## src/rtl/slip_frame_rx.sv

```systemverilog
// SLIP frame receiver: decodes a byte stream into a single-frame payload buffer
// that is held for a consumer until acknowledged.
module slip_frame_rx #(
  parameter int MAX_LEN = 8,
  parameter int LEN_W   = 4
) (
  input  logic             clk,
  input  logic             reset,
  input  logic             i_rx_dv,
  input  logic [7:0]       i_rx_byte,
  input  logic             i_frame_ack,
  input  logic [LEN_W-1:0] i_rd_addr,
  output logic [7:0]       o_rd_byte,
  output logic             o_frame_valid,
  output logic [LEN_W-1:0] o_frame_len,
  output logic             o_frame_err,
  output logic             o_drop
);

  localparam logic [2:0] ST_SYNC    = 3'd0;
  localparam logic [2:0] ST_RECV    = 3'd1;
  localparam logic [2:0] ST_ESC     = 3'd2;
  localparam logic [2:0] ST_DISCARD = 3'd3;
  localparam logic [2:0] ST_HOLD    = 3'd4;

  localparam logic [7:0] SLIP_END     = 8'hC0;
  localparam logic [7:0] SLIP_ESC     = 8'hDB;
  localparam logic [7:0] SLIP_ESC_END = 8'hDC;
  localparam logic [7:0] SLIP_ESC_ESC = 8'hDD;

  localparam logic [LEN_W-1:0] MAX_LEN_V = LEN_W'(MAX_LEN);
  localparam int DEPTH = 1 << LEN_W;

  logic [2:0]       state_q, state_d;
  logic [LEN_W-1:0] len_q, len_d;
  logic             valid_q, valid_d;
  logic [LEN_W-1:0] flen_q, flen_d;
  logic             err_q, err_d;
  logic             drop_q, drop_d;
  logic             hold_drop_q, hold_drop_d;
  logic [7:0]       rd_byte_q, rd_byte_d;

  logic             store_req;
  logic [7:0]       store_data;
  logic             wr_en;

  // Sized to the full address range so any i_rd_addr indexes a real entry.
  logic [7:0] buf_mem [DEPTH];

  always_comb begin
    state_d     = state_q;
    len_d       = len_q;
    valid_d     = valid_q;
    flen_d      = flen_q;
    err_d       = 1'b0;
    drop_d      = 1'b0;
    hold_drop_d = hold_drop_q;
    store_req   = 1'b0;
    store_data  = i_rx_byte;
    wr_en       = 1'b0;
    rd_byte_d   = buf_mem[i_rd_addr];

    case (state_q)
      ST_SYNC: begin
        if (i_rx_dv && i_rx_byte == SLIP_END) begin
          state_d = ST_RECV;
          len_d   = '0;
        end
      end
      ST_RECV: begin
        if (i_rx_dv) begin
          if (i_rx_byte == SLIP_END) begin
            if (len_q != '0) begin
              flen_d  = len_q;
              valid_d = 1'b1;
              state_d = ST_HOLD;
            end
          end else if (i_rx_byte == SLIP_ESC) begin
            state_d = ST_ESC;
          end else begin
            store_req = 1'b1;
          end
        end
      end
      ST_ESC: begin
        if (i_rx_dv) begin
          if (i_rx_byte == SLIP_ESC_END) begin
            store_req  = 1'b1;
            store_data = SLIP_END;
          end else if (i_rx_byte == SLIP_ESC_ESC) begin
            store_req  = 1'b1;
            store_data = SLIP_ESC;
          end else if (i_rx_byte == SLIP_END) begin
            err_d   = 1'b1;
            len_d   = '0;
            state_d = ST_RECV;
          end else begin
            err_d   = 1'b1;
            len_d   = '0;
            state_d = ST_DISCARD;
          end
        end
      end
      ST_DISCARD: begin
        if (i_rx_dv && i_rx_byte == SLIP_END) begin
          state_d = ST_RECV;
          len_d   = '0;
        end
      end
      ST_HOLD: begin
        if (i_rx_dv) begin
          drop_d      = 1'b1;
          hold_drop_d = 1'b1;
        end
        // Any byte lost during the hold means we may be mid-frame, so resync.
        if (i_frame_ack) begin
          valid_d     = 1'b0;
          len_d       = '0;
          hold_drop_d = 1'b0;
          state_d     = (hold_drop_q || i_rx_dv) ? ST_SYNC : ST_RECV;
        end
      end
      default: state_d = ST_SYNC;
    endcase

    if (store_req) begin
      if (len_q == MAX_LEN_V) begin
        err_d   = 1'b1;
        len_d   = '0;
        state_d = ST_DISCARD;
      end else begin
        wr_en   = 1'b1;
        len_d   = len_q + 1'b1;
        state_d = ST_RECV;
      end
    end
  end

  always_ff @(posedge clk or negedge reset) begin
    if (!reset) begin
      state_q     <= ST_SYNC;
      len_q       <= '0;
      valid_q     <= 1'b0;
      flen_q      <= '0;
      err_q       <= 1'b0;
      drop_q      <= 1'b0;
      hold_drop_q <= 1'b0;
      rd_byte_q   <= 8'h00;
    end else begin
      state_q     <= state_d;
      len_q       <= len_d;
      valid_q     <= valid_d;
      flen_q      <= flen_d;
      err_q       <= err_d;
      drop_q      <= drop_d;
      hold_drop_q <= hold_drop_d;
      rd_byte_q   <= rd_byte_d;
    end
  end

  always_ff @(posedge clk) begin
    if (wr_en) begin
      buf_mem[len_q] <= store_data;
    end
  end

  assign o_rd_byte     = rd_byte_q;
  assign o_frame_valid = valid_q;
  assign o_frame_len   = flen_q;
  assign o_frame_err   = err_q;
  assign o_drop        = drop_q;

endmodule

```

## config.mk

```make
export PLATFORM = asap7
export DESIGN_NAME = slip_frame_rx
export DESIGN_NICKNAME = d
export VERILOG_FILES = /design/src/rtl/slip_frame_rx.sv
export SDC_FILE = /design/constraint.sdc
export NUM_CORES = 1
export LEC_CHECK = 0
export ABC_AREA = 1
export ABC_CLOCK_PERIOD_IN_PS = 296
export BUFFER_PORTS_ARGS = -buffer_cell BUFx2_ASAP7_75t_R
export CORE_MARGIN = 2
export CORE_UTILIZATION = 31
export CORNER = BC
export DETAILED_ROUTE_END_ITERATION = 8
export GPL_ROUTABILITY_DRIVEN = 0
export PLACE_DENSITY_LB_ADDON = 0.2
export RECOVER_POWER = 50
export SLEW_MARGIN = 20
export SYNTH_ARGS = -nofsm -noshare
export SYNTH_HDL_FRONTEND = slang
export SYNTH_SLANG_ARGS = --single-unit
export TNS_END_PERCENT = 100
```

## constraint.sdc

```tcl
# times in ps, capacitances in fF
create_clock -name clk -period 296 [get_ports clk]
set_input_delay 44.4 -clock clk [delete_from_list [all_inputs] [get_ports clk]]
set_output_delay 44.4 -clock clk [all_outputs]
set_load 1 [all_outputs]
```

==> flow_summary.json, run 1 <==
{
  "status": "finished clean",
  "tns_ps": 0,
  "n_fill_cell": 1778,
  "crit_chain": "INVx4 > NOR2x2 > NAND2x1 > NAND2x2 > OAI21x1 > OAI21x1 > NAND2x1 > BUFx2 > OAI21x1 > OAI21x1",
  "dp_hpwl_mm": 1.80,
  "yosysTopAreaCell": "DFFHQNx1",
  "initial_utilization_pct": 31.5,
  "wl_m4_um": 94,
  "crit_required_ps": 345,
  "avgViaCountPerCell": 6.73,
  "drc": 0,
  "clock_latency_ps": 64,
  "path_clk_slew_ps": 12,
  "portBuffers": 30,
  "synth_common_cells": "OAI21x1 (232), INVx1 (160), DFFHQNx1 (120)",
  "path_common_cell": "OAI21x1",
  "yosysUniqueCellTypes": 31,
  "ys_ff_latch": 143,
  "gr-total-overflow": 0,
  "synth-warning-count": 2,
  "cp-start-kind": "register",
  "drv_cap": 0,
  "coreArea_um2": 360,
  "drt-m2-wl_mm": 1.13,
  "path_buf_inv": 2,
  "htree_num_levels": 4,
  "async_flop_share_pct": 16.1,
  "grt_max_degree": 33,
  "die_w_um": 23.1,
  "fin_crit_sh_pct": 93.2,
  "cp.arrival_ps": 325,
  "yosysMostFrequentCell": "OAI21x1",
  "ys.flop_type": "DFFHQNx1",
  "drtIter0Drc": 85,
  "wl_m3_mm": 1.26,
  "power_mw": 2.90,
  "syn_area_um2": 114,
  "antennaDiodeCount": 0,
  "leakage_nw": 75.3,
  "finalClockSkew_ps": 4.17,
  "powerDensity_mw_per_mm2": 23100,
  "yosys-top-cells-area": "DFFHQNx1 (31%), OAI21x1 (24%), AO21x1 (7.9%)",
  "dieArea_um2": 535,
  "criticalPathCategory": "reg2reg",
  "max_freq_mhz": 3630,
  "boundaryPins": 31,
  "cts_tree": "done",
  "grt_pass1_vias": 6752,
  "synth_top_area_share_pct": 30.8,
  "period_needed_ps": 276,
  "grt_pass1_wl_mm": 3.88,
  "hold_violations": 0,
  "cts_num_sinks": 143,
  "drv_slew": 0,
  "holdWs_ps": 2.22,
  "die_h_um": 23.1,
  "highest_layer": "M5",
  "clock_tree.root_cell": "BUFx4",
  "firstDrtPassIters": 3,
  "setup-violations-final": 0,
  "crit_slowest_cell": "DFFASRHQNx1",
  "max_stage_delay_ps": 57,
  "track_usage_pct": 5.82,
  "rsz0062_at_grt": "false",
  "cts_buffers": 17,
  "worstPathMaxFanout": 15,
  "relSlewSlack_pct": 51.9,
  "antenna_left": 0,
  "synth_seq_area_share_pct": 38.5,
  "routedWlPerCell_um": 2.28,
  "avgSynthCellArea_um2": 0.125,
  "cp_top_family": "simple AND/OR/NAND/NOR gates",
  "clockBufferDepth": 2,
  "postSynthCellCount": 907,
  "vias": 7485,
  "max-vdd-ir-drop_v": 0.00624,
  "num-nets-final": 976,
  "crit_path_end_kind": "register",
  "area_delta_synth_final_pct": 10.6,
  "layout-drive-gt1-share_pct": 20.3,
  "drt-total-wl_mm": 2.53,
  "hp-class": "in2async",
  "rows": 70,
  "postLayoutCoreUtil_pct": 34.9,
  "worst_pin_slew_ps": 154
}
## where the power goes
| part | leakage [nW] | total [mW] | switching, mW | internal, mW |
|---|---|---|---|---|
| registers | 22.0 | 1.10 | 0.101 | 0.996 |
| clock network | 6.35 | 0.919 | 0.323 | 0.597 |
| logic | 46.9 | 0.882 | 0.563 | 0.319 |
| total | 75.3 | 2.90 | 0.986 | 1.91 |
## flip-flops by register name (all words and copies together) (netlist names)
name           count
o_frame_len        4
o_frame_err        1
state_q            3
o_rd_byte          8
buf_mem          120
o_drop             1
hold_drop_q        1
o_frame_valid      1
len_q              4
## kinds of logic (layout without fill, tap and decap cells)
group           after synthesis  count (layout)  share of synthesized area, %
compound gates              400             400                          37.7
buf+inv                     213             257                          10.2
simple gates                149             149                          13.3
flops                       143             143                          38.5
other cells                   1              23                        0.0385
xor+xnor                      1               1                         0.141
## timing repair
action,4_1_cts,5_1_grt
hold buffers,6,0
setup endpoints to repair,0,0
endpoints found under the hold margin,29,0
setup buffers,0,0
resized for setup,0,0
## cell usage in the layout (no fill, tap or decap), drive strengths merged
master / count
OAI21: 232
INV: 172
DFFHQN: 120
AO21: 102
BUF: 85
NAND2: 73
OA21: 58
NOR2: 38
DFFASRHQN: 23
TIEHI: 23
AND2: 21
AND3: 8
AOI21: 7
NAND3: 3
OR2: 2
NOR3: 2
AO32: 1
OR4: 1
XOR2: 1
AND4: 1
## per-layer routing
metal  GRT usage, %  vias up
M3             11.7      176
M5             1.21        0
M2             14.1     4254
M1                -     3020
M4             1.19       35
M7                0        -
M6                0        0
## path summary, 6_finish.rpt
kind / from / end / slack [ps] / cells after the start
worst max-delay path: state_q[0] / buf_mem[15][7] / 20 / 10
worst min-delay path: reset / o_frame_err / 2 / 2
worst max register to register: state_q[0] / buf_mem[15][7] / 20 / 10
worst min register to register: buf_mem[14][2] / buf_mem[14][2] / 42 / 3
max in group asynchronous: reset / o_rd_byte[2] / 271 / 2
min in group clk: i_rx_byte[0] / buf_mem[0][0] / 5 / 2
## area by class of cell
class / instances / area (um^2) / area share [%]
timing repair buffer: 59 / 5.00 / 3.98
clock buffer: 26 / 6.05 / 4.82
inverter: 166 / 7.48 / 5.96
clock inverter: 6 / 0.583 / 0.464
sequential: 143 / 43.7 / 34.8
tie: 23 / 1.01 / 0.801
multi-input combinational: 550 / 57.7 / 45.9
tap: 140 / 4.08 / 3.25
## metrics by stage
step | std cells | setup WS [ps] | instance area [um^2]
after floorplan | 929 | 48.1 | 114
after global placement | 1075 | 32.1 | 119
after detailed placement | 1075 | 29.3 | 119
after CTS | 1113 | 24.3 | 126
after global routing | 1113 | 8.16 | 126
final | 1113 | 20.2 | 126
Power figures use the tool's default switching activity.
==> run 2, diff against run 1 <==
- ABC_CLOCK_PERIOD_IN_PS: 296 -> 230
- CORE_ASPECT_RATIO: unset -> 1.75
- clock period: 296 -> 230 ps (I/O delays scaled with it)
==> run 2 against run 1 <==
Effect of this change:
- the flow now finishes with violations (negative setup slack)
- global-route usage up 0.60 points
- largest cell class unchanged
- core utilization up 2.0 points
- register-to-register slack worse by 24 ps
- largest power group unchanged
- non-clock buffer count up 44
- first-iteration DRC count down 1.2%
==> flow_summary.json, run 2 (synthesized netlist as in run 1, its figures left out) <==
{
  "status": "complete, but fails checks",
  "violations": "negative setup slack",
  "portBuffers": 30,
  "worst_pin_slew_ps": 104,
  "cp.arrival_ps": 279,
  "routedWlPerCell_um": 2.33,
  "powerDensity_mw_per_mm2": 30000,
  "crit_chain": "INVx4 > NOR2x2 > NAND2x2 > NOR2x2 > NAND2x2 > OAI21x1 > BUFx6f > NAND2x2 > BUFx12f > OAI21x1 > OAI21x1",
  "grt_pass1_wl_mm": 4.21,
  "holdWs_ps": 5.16,
  "reg2reg_from": "state_q[0]",
  "area_delta_synth_final_pct": 17.0,
  "top_register": "buf_mem",
  "final_common_cell": "OAI21x1",
  "holdCritStartpoint": "i_rd_addr[3]",
  "crit_required_ps": 275,
  "largest_reg_flops": 120,
  "final_cell_mix": "OAI21x1 (232), INVx1 (160), DFFHQNx1 (120)",
  "initial_utilization_pct": 31.5,
  "reg2reg_slack_ps": -4,
  "dieArea_um2": 541,
  "cts_num_sinks": 143,
  "rr_worst_depth": 11,
  "n_fill_cell": 1802,
  "finalNonFillerCells": 1203,
  "power_mw": 3.98,
  "finalClockSkew_ps": 5.86,
  "max-vdd-ir-drop_v": 0.00819,
  "antennaDiodeCount": 0,
  "rsz0062_at_grt": "true",
  "boundaryPins": 31,
  "cp_top_family": "simple AND/OR/NAND/NOR gates",
  "worstPathMaxFanout": 16,
  "hold_end": "o_rd_byte[6]",
  "fin_crit_sh_pct": 102,
  "crit_slowest_cell": "DFFASRHQNx1",
  "fin_ws_ps": -4.04,
  "grt_pass1_vias": 7202,
  "clock_latency_ps": 61,
  "vias": 7675,
  "clock_tree.root_cell": "BUFx8",
  "drv_slew": 0,
  "drv_cap": 0,
  "hp-class": "in2reg",
  "place_area_um2": 124,
  "avgViaCountPerCell": 6.38,
  "relSlewSlack_pct": 67.5,
  "fin_area_um2": 133,
  "cp-start-kind": "register",
  "drtIter0Drc": 84,
  "dp_hpwl_mm": 2.07,
  "clockBufferDepth": 2,
  "antenna_left": 0,
  "leakage_nw": 83.1,
  "crit_path_end_kind": "register",
  "gr-total-overflow": 0,
  "drt-total-wl_mm": 2.80,
  "cts_buffers": 17,
  "startpoint": "state_q[0]",
  "tns_ps": -13.1,
  "die_w_um": 18.5,
  "track_usage_pct": 6.42,
  "rows": 93,
  "hold_violations": 0,
  "criticalPathCategory": "reg2reg",
  "grt_max_degree": 34,
  "num-nets-final": 1020,
  "path_clk_slew_ps": 10,
  "place_ws_ps": 1.45,
  "max_freq_mhz": 4270,
  "setup-violations-final": 7,
  "cts_tree": "done",
  "path_buf_inv": 3,
  "firstDrtPassIters": 3,
  "coreArea_um2": 361,
  "postLayoutCoreUtil_pct": 36.8,
  "htree_num_levels": 4,
  "hold_depth": 3,
  "period_needed_ps": 234,
  "drc": 0,
  "max_stage_delay_ps": 50,
  "r2r_end": "buf_mem[10][7]",
  "die_h_um": 29.3,
  "dpl.cell_count": 1157,
  "layout-drive-gt1-share_pct": 24.7
}
run 2: how the worst max path moves through the flow:
stage | to | slack (ps) | cells past startpoint
6_report | buf_mem[10][7] | -4 | 11
5_1_grt | buf_mem[9][4] | -6 | 11
4_1_cts | buf_mem[13][5] | 0.6 | 11
3_5_place_dp | buf_mem[13][1] | 1 | 11
3_3_place_gp | buf_mem[5][3] | 4 | 11
2_1_floorplan | buf_mem[7][0] | -16 | 11
run 2: area by class of cell:
type	count	area, um^2	area share, %
Clock buffer	25	6.74	5.07
Multi-Input combinational cell	550	58.3	43.9
Sequential cell	143	43.7	32.9
Tie cell	23	1.01	0.757
Inverter	166	7.49	5.64
Tap cell	186	5.42	4.08
Clock inverter	7	0.539	0.406
Timing Repair Buffer	103	9.68	7.29
run 2: metal layers:
| layer | wire length (um) | track usage (%) |
|---|---|---|
| M6 | 0 | 0 |
| M2 | 964 | 11.9 |
| M3 | 1650 | 15.5 |
| M5 | 67 | 1.83 |
| M4 | 125 | 1.49 |
| M7 | 0 | 0 |
run 2: worst min-delay path, delay by kind of cell:
family,cells,cell delay [ps]
AOI/OAI and AO/OA,1,9
buffers and inverters,1,25
and+or+nand+nor,1,6
run 2: repair_timing:
item | CTS | global route
setup buffers | 0 | 5
resized for setup | 1 | 6
pin swaps | 0 | 20
hold buffers | 9 | 0
endpoints found under the setup margin | 4 | 83
hold endpoints to repair | 30 | 0
run 2: power breakdown:
group / internal (mW) / switching, mW / total (mW)
registers: 1.29 / 0.122 / 1.41
clock network: 0.845 / 0.443 / 1.29
logic: 0.504 / 0.785 / 1.29
total: 2.63 / 1.35 / 3.98
==> run 3, diff against run 2 <==
- BUFFER_PORTS_ARGS: -buffer_cell BUFx2_ASAP7_75t_R -> -buffer_cell BUFx4_ASAP7_75t_R
- CORE_UTILIZATION: 31 -> 45
- PLACE_DENSITY: unset -> 0.65
- PLACE_DENSITY_LB_ADDON: 0.2 -> unset
==> run 3 against run 2 <==
Effect of this change:
- the run still ends with negative setup slack unresolved
- global-route usage up 1.4 points
- worst setup slack improved by 2.5 ps
- sequential power about the same
- largest power group unchanged
==> flow_summary.json, run 3 (synthesized netlist as in run 1, its figures left out) <==
{
  "antenna_left": 0,
  "firstDrtPassIters": 4,
  "coreArea_um2": 248,
  "fin_area_um2": 133,
  "r2r_end": "buf_mem[10][5]",
  "dp_hpwl_mm": 1.81,
  "max-vdd-ir-drop_v": 0.00678,
  "wl_m4_um": 179,
  "drv_cap": 0,
  "final_common_cell": "OAI21x1",
  "finalClockSkew_ps": 4.91,
  "top_register": "buf_mem",
  "rows": 77,
  "drc": 0,
  "relSlewSlack_pct": 63.7,
  "drv_slew": 0,
  "rr_worst_depth": 12,
  "drt-m2-wl_um": 858,
  "avgViaCountPerCell": 6.53,
  "initial_utilization_pct": 45.8,
  "grt_pass1_vias": 7066,
  "drt-total-wl_mm": 2.52,
  "layout-drive-gt1-share_pct": 26.3,
  "fin_crit_sh_pct": 101,
  "regArea_um2": 43.7,
  "crit_path_end_kind": "register",
  "die_w_um": 16.0,
  "cp-start-kind": "register",
  "worstPathMaxFanout": 9,
  "reg2reg_from": "state_q[0]",
  "holdCritStartpoint": "i_rx_byte[6]",
  "hold_end": "buf_mem[0][6]",
  "clock_latency_ps": 65,
  "antennaDiodeCount": 0,
  "powerDensity_mw_per_mm2": 27900,
  "cts_num_sinks": 143,
  "fin_ws_ps": -1.50,
  "setup-violations-final": 12,
  "gr-total-overflow": 0,
  "area_delta_synth_final_pct": 17.0,
  "drtIter0Drc": 156,
  "routedWlPerCell_um": 2.12,
  "crit_slowest_cell": "DFFASRHQNx1",
  "reg2reg_slack_ps": -2,
  "largest_reg_flops": 120,
  "grt_max_degree": 38,
  "hold_depth": 3,
  "hp-class": "in2reg",
  "worst_pin_slew_ps": 116,
  "vias": 7752,
  "status": "complete, but fails checks",
  "multi_input_area_um2": 58.5,
  "portBuffers": 30,
  "cts_buffers": 17,
  "max_stage_delay_ps": 51,
  "period_needed_ps": 232,
  "path_clk_slew_ps": 12,
  "rsz0062_at_grt": "true",
  "max_freq_mhz": 4320,
  "hold_violations": 0,
  "clockBufferDepth": 2,
  "final_cell_mix": "OAI21x1 (232), INVx1 (160), DFFHQNx1 (120)",
  "place_area_um2": 124,
  "cp.arrival_ps": 282,
  "boundaryPins": 31,
  "cts_tree": "done",
  "die_h_um": 25.0,
  "dieArea_um2": 400,
  "n_fill_cell": 1328,
  "track_usage_pct": 7.82,
  "clock_tree.root_cell": "BUFx4",
  "leakage_nw": 85.4,
  "power_mw": 3.70,
  "wl_m3_mm": 1.45,
  "num-nets-final": 1038,
  "criticalPathCategory": "reg2reg",
  "violations": "negative setup slack",
  "grt_pass1_wl_mm": 3.89,
  "crit_required_ps": 280,
  "htree_num_levels": 4,
  "crit_chain": "INVx4 > NOR2x2 > NAND2x2 > NOR2x2 > NAND2x2 > OAI21x1 > BUFx3 > NAND2x2 > BUFx3 > BUFx12f > OAI21x1 > OAI21x1"
}
## run 3: changes by cell type in the layout (fill, tap and decap cells not counted), sizes merged
cell  change
BUF      +22
INV       -5
## run 3: critical path: cells and delay by family, from the launching register on
family          cells  cell delay [ps]
buf+inv             4               64
simple gates        5               65
flops               1               51
compound gates      3               33
## run 3: worst max path at each step
stage	startpoint	to	slack, ps
after detailed placement	state_q[0]	buf_mem[0][4]	-2
after global placement	state_q[0]	buf_mem[0][4]	1
after CTS	state_q[0]	len_q[3]	-0.8
after global routing	state_q[0]	buf_mem[10][5]	-10
final	state_q[0]	buf_mem[10][5]	-2
after floorplan	state_q[0]	buf_mem[7][0]	-16
## run 3: cell type report
cell class	count	share of cell area, %
clock inverter	2	0.110
multi-input combinational	550	44.0
clock buffer	29	3.82
tap	154	3.38
tie	23	0.758
timing repair buffer	121	9.30
sequential	143	32.9
inverter	166	5.67
## run 3: repair_timing
item,CTS,global route
setup buffers,1,17
hold endpoints to repair,37,0
gates resized for setup,0,23
setup endpoints to repair,12,122
pin swaps,2,25
hold buffers,9,0
gates cloned,0,3
## run 3: layer usage
| layer | up-vias | track usage (%) | share of wire (%) |
|---|---|---|---|
| M5 | 0 | 1.73 | 1.4 |
| M7 | - | 0 | 0 |
| M3 | 322 | 18.5 | 57 |
| M1 | 3141 | - | - |
| M6 | 0 | 0 | 0 |
| M4 | 33 | 2.31 | 7.1 |
| M2 | 4256 | 14.9 | 34 |
## run 3: report_power, final
| part | internal [mW] | total, mW | switching [mW] |
|---|---|---|---|
| registers | 1.28 | 1.41 | 0.126 |
| clock network | 0.591 | 0.960 | 0.368 |
| logic | 0.545 | 1.33 | 0.786 |
## run 3: metrics by stage
step | instances | setup WS (ps) | hold WS [ps] | util [%] | setup TNS [ps]
2_1_floorplan | 929 | -16.3 | 17.6 | - | -1048
3_3_place_gp | 1127 | 0.952 | 41.5 | 50.0 | 0
3_5_place_dp | 1127 | -1.99 | 41.8 | 50.0 | -5.09
4_1_cts | 1168 | -0.764 | 1.97 | 52.4 | -0.764
5_1_grt | 1188 | -10.4 | 1.67 | 53.5 | -546
6_report | 1188 | -1.50 | 6.20 | 53.5 | -11.7
